==> config.mk <==
export PLATFORM = asap7
export DESIGN_NAME = chan_fifo_bridge
export DESIGN_NICKNAME = d
export VERILOG_FILES = /design/src/rtl/chan_fifo_bridge.sv
export SDC_FILE = /design/constraint.sdc
export NUM_CORES = 1
export LEC_CHECK = 0
export BUFFER_PORTS_ARGS = -buffer_cell BUFx2_ASAP7_75t_R
export CAP_MARGIN = 10
export CORE_UTILIZATION = 62
export CORNER = BC
export CTS_BUF_LIST = BUFx8_ASAP7_75t_R BUFx16f_ASAP7_75t_R
export DETAILED_ROUTE_END_ITERATION = 6
export PLACE_DENSITY = 0.82
export SLEW_MARGIN = 5
export SYNTH_ARGS = -nofsm -noshare
export SYNTH_HDL_FRONTEND = slang
export SYNTH_SLANG_ARGS = --single-unit
==> constraint.sdc <==
# times in ps, capacitances in fF
create_clock -name clk_in -period 375 [get_ports clk_in]
set_input_delay 93.75 -clock clk_in [delete_from_list [all_inputs] [get_ports clk_in]]
set_output_delay 93.75 -clock clk_in [all_outputs]
set_load 0.5 [all_outputs]
==> src/rtl/chan_fifo_bridge.sv <==
// Maps one host channel onto a show-ahead RX/TX byte FIFO pair; every other channel reads 0x00 and swallows writes.
// Define CHAN_FIFO_STATUS_EN to add the status channel (TX count read, bit0 write flushes both FIFOs).
module chan_fifo_bridge #(
  parameter logic [6:0] FIFO_CHAN   = 7'd0,
  parameter logic [6:0] STATUS_CHAN = 7'd1,
  parameter int         DEPTH_LOG2  = 4
) (
  input  logic       clk_in,
  input  logic       reset_in,
  input  logic [6:0] chanAddr_in,
  input  logic [7:0] h2fData_in,
  input  logic       h2fValid_in,
  output logic       h2fReady_out,
  output logic [7:0] f2hData_out,
  output logic       f2hValid_out,
  input  logic       f2hReady_in,
  output logic [7:0] rxData_out,
  output logic       rxValid_out,
  input  logic       rxReady_in,
  input  logic [7:0] txData_in,
  input  logic       txValid_in,
  output logic       txReady_out
);

  localparam int                  DEPTH    = 1 << DEPTH_LOG2;
  localparam int                  CW       = DEPTH_LOG2 + 1;
  localparam logic [CW-1:0]       FULL_CNT = {1'b1, {DEPTH_LOG2{1'b0}}};
  localparam logic [DEPTH_LOG2-1:0] PTR_ONE = DEPTH_LOG2'(1);

  logic [7:0]            rxMem [DEPTH];
  logic [7:0]            txMem [DEPTH];
  logic [DEPTH_LOG2-1:0] rxRdPtr, rxWrPtr, txRdPtr, txWrPtr;
  logic [CW-1:0]         rxCount, txCount;

  logic rxFull, rxEmpty, txFull, txEmpty;
  logic selFifo;
  logic rxPush, rxPop, txPush, txPop;

  assign rxFull  = (rxCount == FULL_CNT);
  assign rxEmpty = (rxCount == '0);
  assign txFull  = (txCount == FULL_CNT);
  assign txEmpty = (txCount == '0);

  assign selFifo = (chanAddr_in == FIFO_CHAN);

  // Ready/valid depend only on registered counts, never on the opposite side's handshake
  assign h2fReady_out = selFifo ? !rxFull  : 1'b1;
  assign f2hValid_out = selFifo ? !txEmpty : 1'b1;
  assign rxValid_out  = !rxEmpty;
  assign rxData_out   = rxMem[rxRdPtr];
  assign txReady_out  = !txFull;

`ifdef CHAN_FIFO_STATUS_EN
  logic selStatus;
  logic flush;
  assign selStatus = (chanAddr_in == STATUS_CHAN);
  assign flush     = selStatus && h2fValid_in && h2fData_in[0];
`endif

  always_comb begin
    f2hData_out = 8'h00;
    if (selFifo) begin
      f2hData_out = txMem[txRdPtr];
    end
`ifdef CHAN_FIFO_STATUS_EN
    else if (selStatus) begin
      f2hData_out = 8'(txCount);
    end
`endif
  end

  assign rxPush = selFifo && h2fValid_in && !rxFull;
  assign rxPop  = rxReady_in && !rxEmpty;
  assign txPush = txValid_in && !txFull;
  assign txPop  = selFifo && f2hReady_in && !txEmpty;

  // Storage is never reset; a write during a flush lands in a slot the reset pointers ignore
  always_ff @(posedge clk_in) begin
    if (rxPush) rxMem[rxWrPtr] <= h2fData_in;
    if (txPush) txMem[txWrPtr] <= txData_in;
  end

  always_ff @(posedge clk_in or negedge reset_in) begin
    if (!reset_in) begin
      rxRdPtr <= '0;
      rxWrPtr <= '0;
      rxCount <= '0;
      txRdPtr <= '0;
      txWrPtr <= '0;
      txCount <= '0;
    end else begin
`ifdef CHAN_FIFO_STATUS_EN
      if (flush) begin
        rxRdPtr <= '0;
        rxWrPtr <= '0;
        rxCount <= '0;
        txRdPtr <= '0;
        txWrPtr <= '0;
        txCount <= '0;
      end else begin
`endif
        if (rxPush) rxWrPtr <= rxWrPtr + PTR_ONE;
        if (rxPop)  rxRdPtr <= rxRdPtr + PTR_ONE;
        rxCount <= rxCount + CW'(rxPush) - CW'(rxPop);
        if (txPush) txWrPtr <= txWrPtr + PTR_ONE;
        if (txPop)  txRdPtr <= txRdPtr + PTR_ONE;
        txCount <= txCount + CW'(txPush) - CW'(txPop);
`ifdef CHAN_FIFO_STATUS_EN
      end
`endif
    end
  end

endmodule

==> results of run 1 <==
## power by group through the flow
stage	sequential, µW	combinational, µW	clock, µW
CTS	1990	1700	936
global placement	2010	1680	0
global route	2000	1800	974
finish	1990	1730	936
floorplan	1960	1580	0
detailed placement	2020	1690	0
## through the flow
step / setup TNS, ps / hold slack, ps
after floorplan: 0 / 43.3
after global placement: 0 / 44.2
after detailed placement: 0 / 44.0
after CTS: 0 / 44.8
after global routing: -1.27 / 46.3
final: -70.7 / 45.0
## worst reg2reg max path, stage delays in order (launching register included)
cell	delay [ps]
DFFASRHQNx1	61
AND4x1	34
AOI211x1	23
NAND2x1	25
XNOR2x2	27
AND2x2	18
FAx1	22
OR4x1	30
INVx1	7
AO21x1	12
XNOR2x2	21
## kinds of logic (layout without fill, tap and decap cells)
logic type               count (synthesis)  after routing  synth area share, %
buffers and inverters                  255            254                 8.73
AO/OA/AOI/OAI                          462            462                 23.2
adder cells (fa/ha/maj)                  2              2                0.202
AND/OR/NAND/NOR                        518            518                 24.0
XOR/XNOR                                25             25                 1.99
flip-flops                             282            282                 41.9
other                                    1             26               0.0217
## registers in the layout, indices dropped and copies added, names as in the netlist
signal / cells
rxMem: 128
txMem: 128
rxCount: 5
txCount: 5
rxRdPtr: 4
rxWrPtr: 4
txRdPtr: 4
txWrPtr: 4
## cells in the final DEF, fill, tap and decap left out, types with 7 or more instances in the layout
cell         Yosys  final
AND2x2          35     35
AND3x1          15     15
AND4x1           8      8
AND5x2          11     11
AO21x1         178    178
AO21x2          12     12
AO32x1           7      7
BUFx2           93     48
BUFx3            5     12
BUFx8            0     43
DFFASRHQNx1     26     26
DFFHQNx1       256    256
INVx1          128    137
NAND2x1        227    227
NOR2x1         147    147
OA211x2        100    100
OA21x2         137    137
OAI21x1         21     21
OR2x2            8      8
OR3x1           39     39
OR4x1            9      9
OR5x1           16     16
TIEHIx1          1     26
XNOR2x2         23     23
## worst paths after layout
kind                                              from                      to  slack, ps  cells past startpoint
worst max-delay path            txRdPtr[0]$_DFFE_PN0P_          f2hData_out[5]        -15                      7
worst min-delay path             txMem[9][0]$_DFFE_PP_   txMem[9][0]$_DFFE_PP_         45                      2
worst max register to register    rxCount[1]$_DFF_PN0_    rxCount[4]$_DFF_PN0_         79                     10
worst min register to register   txMem[9][0]$_DFFE_PP_   txMem[9][0]$_DFFE_PP_         45                      2
max in group asynchronous                     reset_in    txCount[2]$_DFF_PN0_        307                      1
min in group asynchronous                     reset_in  rxRdPtr[0]$_DFFE_PN0P_         48                      1
## layout make-up
cell class	count	area, µm²
repair buffers	67	6.11
tie cells	26	1.14
fillers	1583	111
clock buffers	43	7.52
inverters	129	5.69
clock inverters	15	0.758
well taps	132	3.85
flip-flops and latches	282	84.5
multi-input cells	1007	99.7
## metal layers
metal	up-vias	wire length, µm	track usage, %	part of all wire, %
M1	5130	-	-	-
M2	7084	1340	23.8	37
M3	619	1900	23.5	52
M4	82	323	2.32	8.9
M5	0	76	1.94	2.1
M6	0	0	0	0
M7	-	0	0	0
## timing repair
action / in CTS / in global routing
setup buffers: 0 / 3
gates resized for setup: 1 / 8
gates cloned: 0 / 2
endpoints found under the setup margin: 2 / 16
pin swaps: 0 / 4
## Yosys cell counts (all sizes together), types with 2 or more instances
master and number:
OR2 8, AND2 35, AOI21 3, AND3 15
AO21 190, AND5 12, NAND2 227, AND4 8
OA211 100, DFFHQN 256, OAI21 21, OR3 39
OA21 137, BUF 126, OR5 16, AO32 7
XOR2 2, OR4 10, INV 129, XNOR2 23
NOR2 147, DFFASRHQN 26, FA 2
==> flow_summary.ini, run 1 <==
[cts]
numCtsBuffers = 34
path_clk_slew_ps = 13
cts_hold_buf = 0
cts_tree = built
clockRootBuffer = BUFx8
clk_path_buf_depth = 3
htree_num_levels = 2
clock_sinks = 282
insertion_delay_ps = 60

[power]
pwr-share-clk_pct = 20.1
switching_share_pct = 31.2
ir_drop_mv = 7.16
sequentialPowerShare_pct = 42.7
power_switching_uw = 1450
power.density_mw_per_mm2 = 22200
combPwrFrac_pct = 37.2
power_uw = 4650
internal-power_uw = 3200
p_leak_uw = 0.132

[synth]
avgSynthCellArea_um2 = 0.131
synth_area_leaders = DFFHQNx1, NAND2x1, AO21x1, OA21x2, NOR2x1
yosys.area.top_type_share_pct = 37.0
netlist_area_um2 = 202
synth.distinct_cells = 38
ys_async_sr_fraction_pct = 9.22
syn_inst = 1545
yosys_warnings = 1
ys_seq_area_share_pct = 41.9
synth_ff_type = DFFHQNx1
yosysTopAreaCell = DFFHQNx1
ys_seq_elements = 282

[sta]
worst_slew_pin_slew_ps = 145
finalClockSkew_ps = 4.10
slew_violations = 0
max_slew_margin_pct = 54.8
finalCritPeriodShare_pct = 104
hold_viol = 0
rsz0062_at_grt = true
max_freq_mhz = 2560
setup_viol = 8
worst_slack_ps = -15.4
period_needed_ps = 390

[place]
dpl.cell_count = 1638
pre_cts_ws_ps = 31.8
gp_congestion = 0.558
dp_hpwl_um = 2320
port_buffers = 48
placed_area_um2 = 200

[critical_path]
crit_slowest_cell = DFFASRHQNx1
cp-start-kind = flop
cp_data_arrival_time_ps = 297
cp.required_ps = 281
path_class = flop to output port
path_buf_inv = 2
slowest_delay_ps = 58
critPathCaptureType = output port
cp_top_family = simple AND/OR/NAND/NOR gates
crit_fanout = 52
crit_chain = BUFx6f -> NAND2x1 -> OA211x2 -> OR3x1 -> AND3x1 -> AO21x1 -> BUFx2

[job]
maxCapViolations = 0

[die]
start_util_pct = 63.0
die_h_um = 20.0
die_w_um = 20.0
ios = 49
rows = 66
dieArea_um2 = 402
core_um2 = 320

[drt]
wl_per_cell_um = 2.14
drtIter0Drc = 314
dr.pass1.iters = 6
viasPerCell = 7.59
dr_total_vias = 12915
drc = 0
antenna_left = 0
drt-total-wl_um = 3650

[global_routing]
grt_remaining_overflow = 0
grt_usage_pct = 10.7
grt_pass1_wl_um = 5710
grt_max_degree = 88
grt_pass1_vias = 11741

[final_layout]
final_cell_area_um2 = 209
layout-drive-gt1-share_pct = 28.6
nNetsFinal = 1578
instances_no_fill = 1701
area_growth_syn_to_layout_pct = 3.67
diodes = 0
post-route-util_pct = 65.3

[status]
status = complete, but fails checks
violations = negative setup slack

[worst_hold_path]
hold_class = flop to flop
Power figures use the tool's default switching activity.
==> run 2: changes to the inputs <==
--- a/config.mk
+++ b/config.mk
@@ -7,6 +7,7 @@
 export LEC_CHECK = 0
 export BUFFER_PORTS_ARGS = -buffer_cell BUFx2_ASAP7_75t_R
 export CAP_MARGIN = 10
+export CORE_ASPECT_RATIO = 0.75
 export CORE_UTILIZATION = 62
 export CORNER = BC
 export CTS_BUF_LIST = BUFx8_ASAP7_75t_R BUFx16f_ASAP7_75t_R
==> flow_summary.ini, run 2 (synthesized netlist as in run 1, its figures left out) <==
[final_layout]
instances_no_fill = 1676
largestRegisters = rxMem (128), txMem (128)
diodes = 0
nFillCells = 1649
nNetsFinal = 1572
layout-drive-gt1-share_pct = 28.4
layout_common_cells = DFFHQNx1, NAND2x1, AO21x1, NOR2x1, OA21x2
final_common_cell = DFFHQNx1
area_growth_syn_to_layout_pct = 2.63

[global_routing]
grt_pass1_vias = 11453
grt_usage_pct = 11.1
grt_pass1_wl_um = 5890
grt_max_degree = 69
grt_remaining_overflow = 0

[die]
core_um2 = 320
ios = 49
die_h_um = 17.6
rows = 57
die_w_um = 22.8
start_util_pct = 63.1
dieArea_um2 = 402

[drt]
wl_m3_um = 1660
dr_total_vias = 13386
dr.pass1.iters = 4
antenna_left = 0
viasPerCell = 7.99
drt-m2-wl_um = 1600
drtIter0Drc = 265
drt-total-wl_um = 3800
m4_wirelength_um = 463
wl_per_cell_um = 2.26
drc = 0
top_layer = M5

[critical_path]
slowest_delay_ps = 51
crit_slowest_cell = DFFASRHQNx1
crit_chain = BUFx10 -> OA211x2 -> OA21x2 -> AO21x1 -> AO21x1 -> BUFx2
crit_fanout = 62
cp.required_ps = 281
path_class = flop to output port
critPathCaptureType = output port
path_buf_inv = 2
r2r-start = txCount[1]$_DFF_PN0_
cp-startpoint = rxRdPtr[0]$_DFFE_PN0P_
crit_top_cell = AO21x1
cp_data_arrival_time_ps = 278
cp-start-kind = flop
cp_top_family = compound AO/OA/AOI/OAI gates

[place]
dpl.cell_count = 1620
gp_congestion = 0.605
port_buffers = 48
dp_hpwl_um = 2430

[power]
p_leak_uw = 0.130
power.density_mw_per_mm2 = 22000
ir_drop_mv = 7.95

[sta]
max_freq_mhz = 2690
finalClockSkew_ps = 5.04
max_slew_margin_pct = 60.9
setup_tns_ps = 0
worst_slew_pin_slew_ps = 125
setup_viol = 0
hold_viol = 0
finalCritPeriodShare_pct = 99.2
period_needed_ps = 372
slew_violations = 0

[cts]
insertion_delay_ps = 66
cts_hold_buf = 0
htree_num_levels = 1
clockRootBuffer = BUFx8
clock_sinks = 282
clk_path_buf_depth = 3
numCtsBuffers = 31
path_clk_slew_ps = 14
cts_tree = built

[status]
status = complete, no violations

[job]
maxCapViolations = 0

[worst_hold_path]
hold_class = input port to asynchronous set/reset pin
==> run 2: cell types whose count changed in the layout (fill, tap and decap cells not counted), moves of 3 or more <==
cell    previous run  this run
BUFx8             43        38
BUFx6f             1         4
INVx2              4         8
BUFx3             12         8
==> run 2: path summary, 6_finish.rpt <==
path / depth (start not counted) / end / slack, ps
worst max-delay path: 6 / rxData_out[2] / 3
worst min-delay path: 1 / rxWrPtr[1]$_DFFE_PN0P_ / 40
worst max register to register: 10 / txCount[4]$_DFF_PN0_ / 75
worst min register to register: 2 / txMem[9][2]$_DFFE_PP_ / 45
max in group asynchronous: 1 / txRdPtr[3]$_DFFE_PN0P_ / 312
min in group clk_in: 2 / txMem[9][2]$_DFFE_PP_ / 45
==> run 2: final cells by class <==
class	count	area [µm²]	share of cell area, %
Tie cell	26	1.14	0.549
Multi-Input combinational cell	1007	99.7	48.1
Sequential cell	282	84.5	40.8
Tap cell	114	3.32	1.60
Clock inverter	17	0.875	0.422
Inverter	129	5.69	2.75
Timing Repair Buffer	64	5.47	2.64
Clock buffer	37	6.47	3.13
==> run 2: what timing repair did <==
action,4_1_cts,5_1_grt
setup buffers,0,1
setup endpoints to repair,8,14
resized for setup,1,6
pin swaps,0,2
cloned,0,1
==> run 2: worst reg2reg max path: stages, from the launching register on <==
cell	delay, ps
DFFASRHQNx1	63
AND3x1	32
AND3x1	28
OR3x1	25
XNOR2x2	29
NOR2x1	11
FAx1	30
AND4x1	29
INVx1	7
AND2x2	15
XNOR2x2	19
==> run 2: power breakdown <==
| part | total, µW | leakage [µW] | internal, µW | switching [µW] |
|---|---|---|---|---|
| Sequential | 1980 | 0.0381 | 1690 | 290 |
| Combinational | 1720 | 0.0859 | 957 | 762 |
| Clock | 862 | 0.00606 | 456 | 406 |
| Total | 4560 | 0.130 | 3110 | 1460 |
==> run 2: through the flow <==
stage               power [µW]  util, %  hold slack [ps]  setup WS (ps)  cell area (µm²)
finish                    4560     64.7             39.8           2.92              207
global route              4690     64.7             39.3      -0.000111              207
global placement          3690     62.3             44.1           30.4              199
CTS                       4550     64.6             40.2          0.520              207
detailed placement        3710     62.3             44.2           29.1              199
floorplan                 3540        -             43.3           46.4              203
==> run 2: metal layers <==
metal | up-vias | GRT usage (%)
M4 | 76 | 2.35
M1 | 5117 | -
M3 | 878 | 20.1
M7 | - | 0
M5 | 0 | 1.67
M2 | 7315 | 30.4
M6 | 0 | 0
==> run 3: changes to the inputs <==
==> constraint.sdc (replaced) <==
# times in ps, capacitances in fF
create_clock -name clk_in -period 390 [get_ports clk_in]
set_input_delay 97.5 -clock clk_in [delete_from_list [all_inputs] [get_ports clk_in]]
set_output_delay 97.5 -clock clk_in [all_outputs]
set_load 0.5 [all_outputs]
==> flow_summary.ini, run 3 (synthesized netlist as in run 1, its figures left out) <==
[drt]
antenna_left = 0
drt-total-wl_um = 3690
drc = 0
dr.pass1.iters = 3
viasPerCell = 7.81
drtIter0Drc = 296
dr_total_vias = 13117
wl_per_cell_um = 2.20

[global_routing]
grt_usage_pct = 10.9
grtUsagem2_pct = 30.3
grt.busiest_layer = M2
grt_max_degree = 70
grt_remaining_overflow = 0
grt_use_m3_pct = 19.3
grt_pass1_wl_um = 5800
use_m4_pct = 2.14
grt_pass1_vias = 11511

[sta]
max_slew_margin_pct = 60.6
finalCritPeriodShare_pct = 100
slew_violations = 0
hold_viol = 0
rsz0062_at_grt = false
setup_viol = 1
worst_slack_ps = -0.255
setup_tns_ps = -0.255
period_needed_ps = 390
holdWs_ps = 45.0
finalClockSkew_ps = 5.70
max_freq_mhz = 2560
worst_slew_pin_slew_ps = 126

[place]
dp_hpwl_um = 2420
placed_area_um2 = 199
gp_congestion = 0.585
port_buffers = 48

[cts]
cts_setup_buffers = 0
cts_hold_buf = 0
numCtsBuffers = 31
cts_tree = built
path_clk_slew_ps = 12
htree_num_levels = 1
insertion_delay_ps = 66
clock_sinks = 282
clockRootBuffer = BUFx8
clk_path_buf_depth = 3

[worst_hold_path]
hold_path_depth = 2
hold_class = flop to flop
worstHoldStart = txMem[11][2]$_DFFE_PP_
holdPathEnd = txMem[11][2]$_DFFE_PP_

[critical_path]
cp-startpoint = rxRdPtr[0]$_DFFE_PN0P_
r2r-start = txCount[1]$_DFF_PN0_
crit_top_cell = AO21x1
critPathCaptureType = output port
reg2reg_depth = 10
cp_top_family = compound AO/OA/AOI/OAI gates
r2r-end = txCount[4]$_DFF_PN0_
slowest_delay_ps = 55
crit_slowest_cell = OA211x2
crit_chain = BUFx6f -> OA211x2 -> OA21x2 -> AO21x1 -> AO21x1 -> BUFx2
path_buf_inv = 2
cp.required_ps = 293
path_class = flop to output port
cp_data_arrival_time_ps = 293
cp-start-kind = flop
crit_fanout = 69
reg2reg_slack_ps = 87

[status]
status = complete, but fails checks
violations = negative setup slack

[power]
power.density_mw_per_mm2 = 21100
p_leak_uw = 0.129
ir_drop_mv = 8.91

[die]
dieArea_um2 = 402
die_h_um = 17.6
die_w_um = 22.8
ios = 49
rows = 57
core_um2 = 320
start_util_pct = 63.1

[final_layout]
diodes = 0
final_cell_area_um2 = 207
largestRegisters = rxMem (128), txMem (128)
nNetsFinal = 1571
area_growth_syn_to_layout_pct = 2.62
layout-drive-gt1-share_pct = 28.0
layout_common_cells = DFFHQNx1, NAND2x1, AO21x1, NOR2x1, INVx1
post-route-util_pct = 64.7
final_common_cell = DFFHQNx1

[job]
maxCapViolations = 0
[run 3: metal layers]
layer / routed length (µm) / share of wire (%)
M4: 438 / 12
M7: 0 / 0
M6: 0 / 0
M5: 87 / 2.4
M2: 1600 / 44
M3: 1560 / 42
[run 3: final cells by class]
cell class | count | area (µm²)
multi-input combinational | 1007 | 99.7
timing repair buffer | 63 | 5.04
sequential | 282 | 84.5
tie | 26 | 1.14
clock buffer | 37 | 6.47
clock inverter | 21 | 1.28
inverter | 129 | 5.67
fill | 1622 | 113
tap | 114 | 3.32
[run 3: where the power goes]
| group | total (µW) | switching, µW | internal (µW) |
|---|---|---|---|
| registers | 1910 | 280 | 1630 |
| logic | 1640 | 722 | 916 |
| clock network | 833 | 391 | 442 |
| total | 4380 | 1390 | 2980 |
[run 3: how the worst max path moves through the flow]
stage,endpoint,depth (start not counted),slack [ps]
5_1_grt,rxData_out[0],6,2
3_5_place_dp,f2hData_out[5],7,37
4_1_cts,rxData_out[2],6,13
6_report,rxData_out[2],6,-0.3
3_3_place_gp,f2hData_out[5],7,38
2_1_floorplan,rxCount[4]$_DFF_PN0_,11,58
[run 3: worst min-delay path: stages (launching register included)]
cell	delay, ps
DFFHQNx1	38
NAND2x1	7
OA21x2	11
[run 3: repair_timing]
action | CTS | global route
setup endpoints to repair | 6 | 1
resized for setup | 1 | 0
pin swaps | 0 | 1
[run 3: metrics by stage]
step / worst slack [ps] / cells / power (µW)
floorplan: 57.7 / 1570 / 3400
finish: -0.255 / 1679 / 4380
CTS: 13.0 / 1679 / 4380
detailed placement: 37.2 / 1621 / 3570
global route: 2.46 / 1679 / 4500
global placement: 37.9 / 1621 / 3550
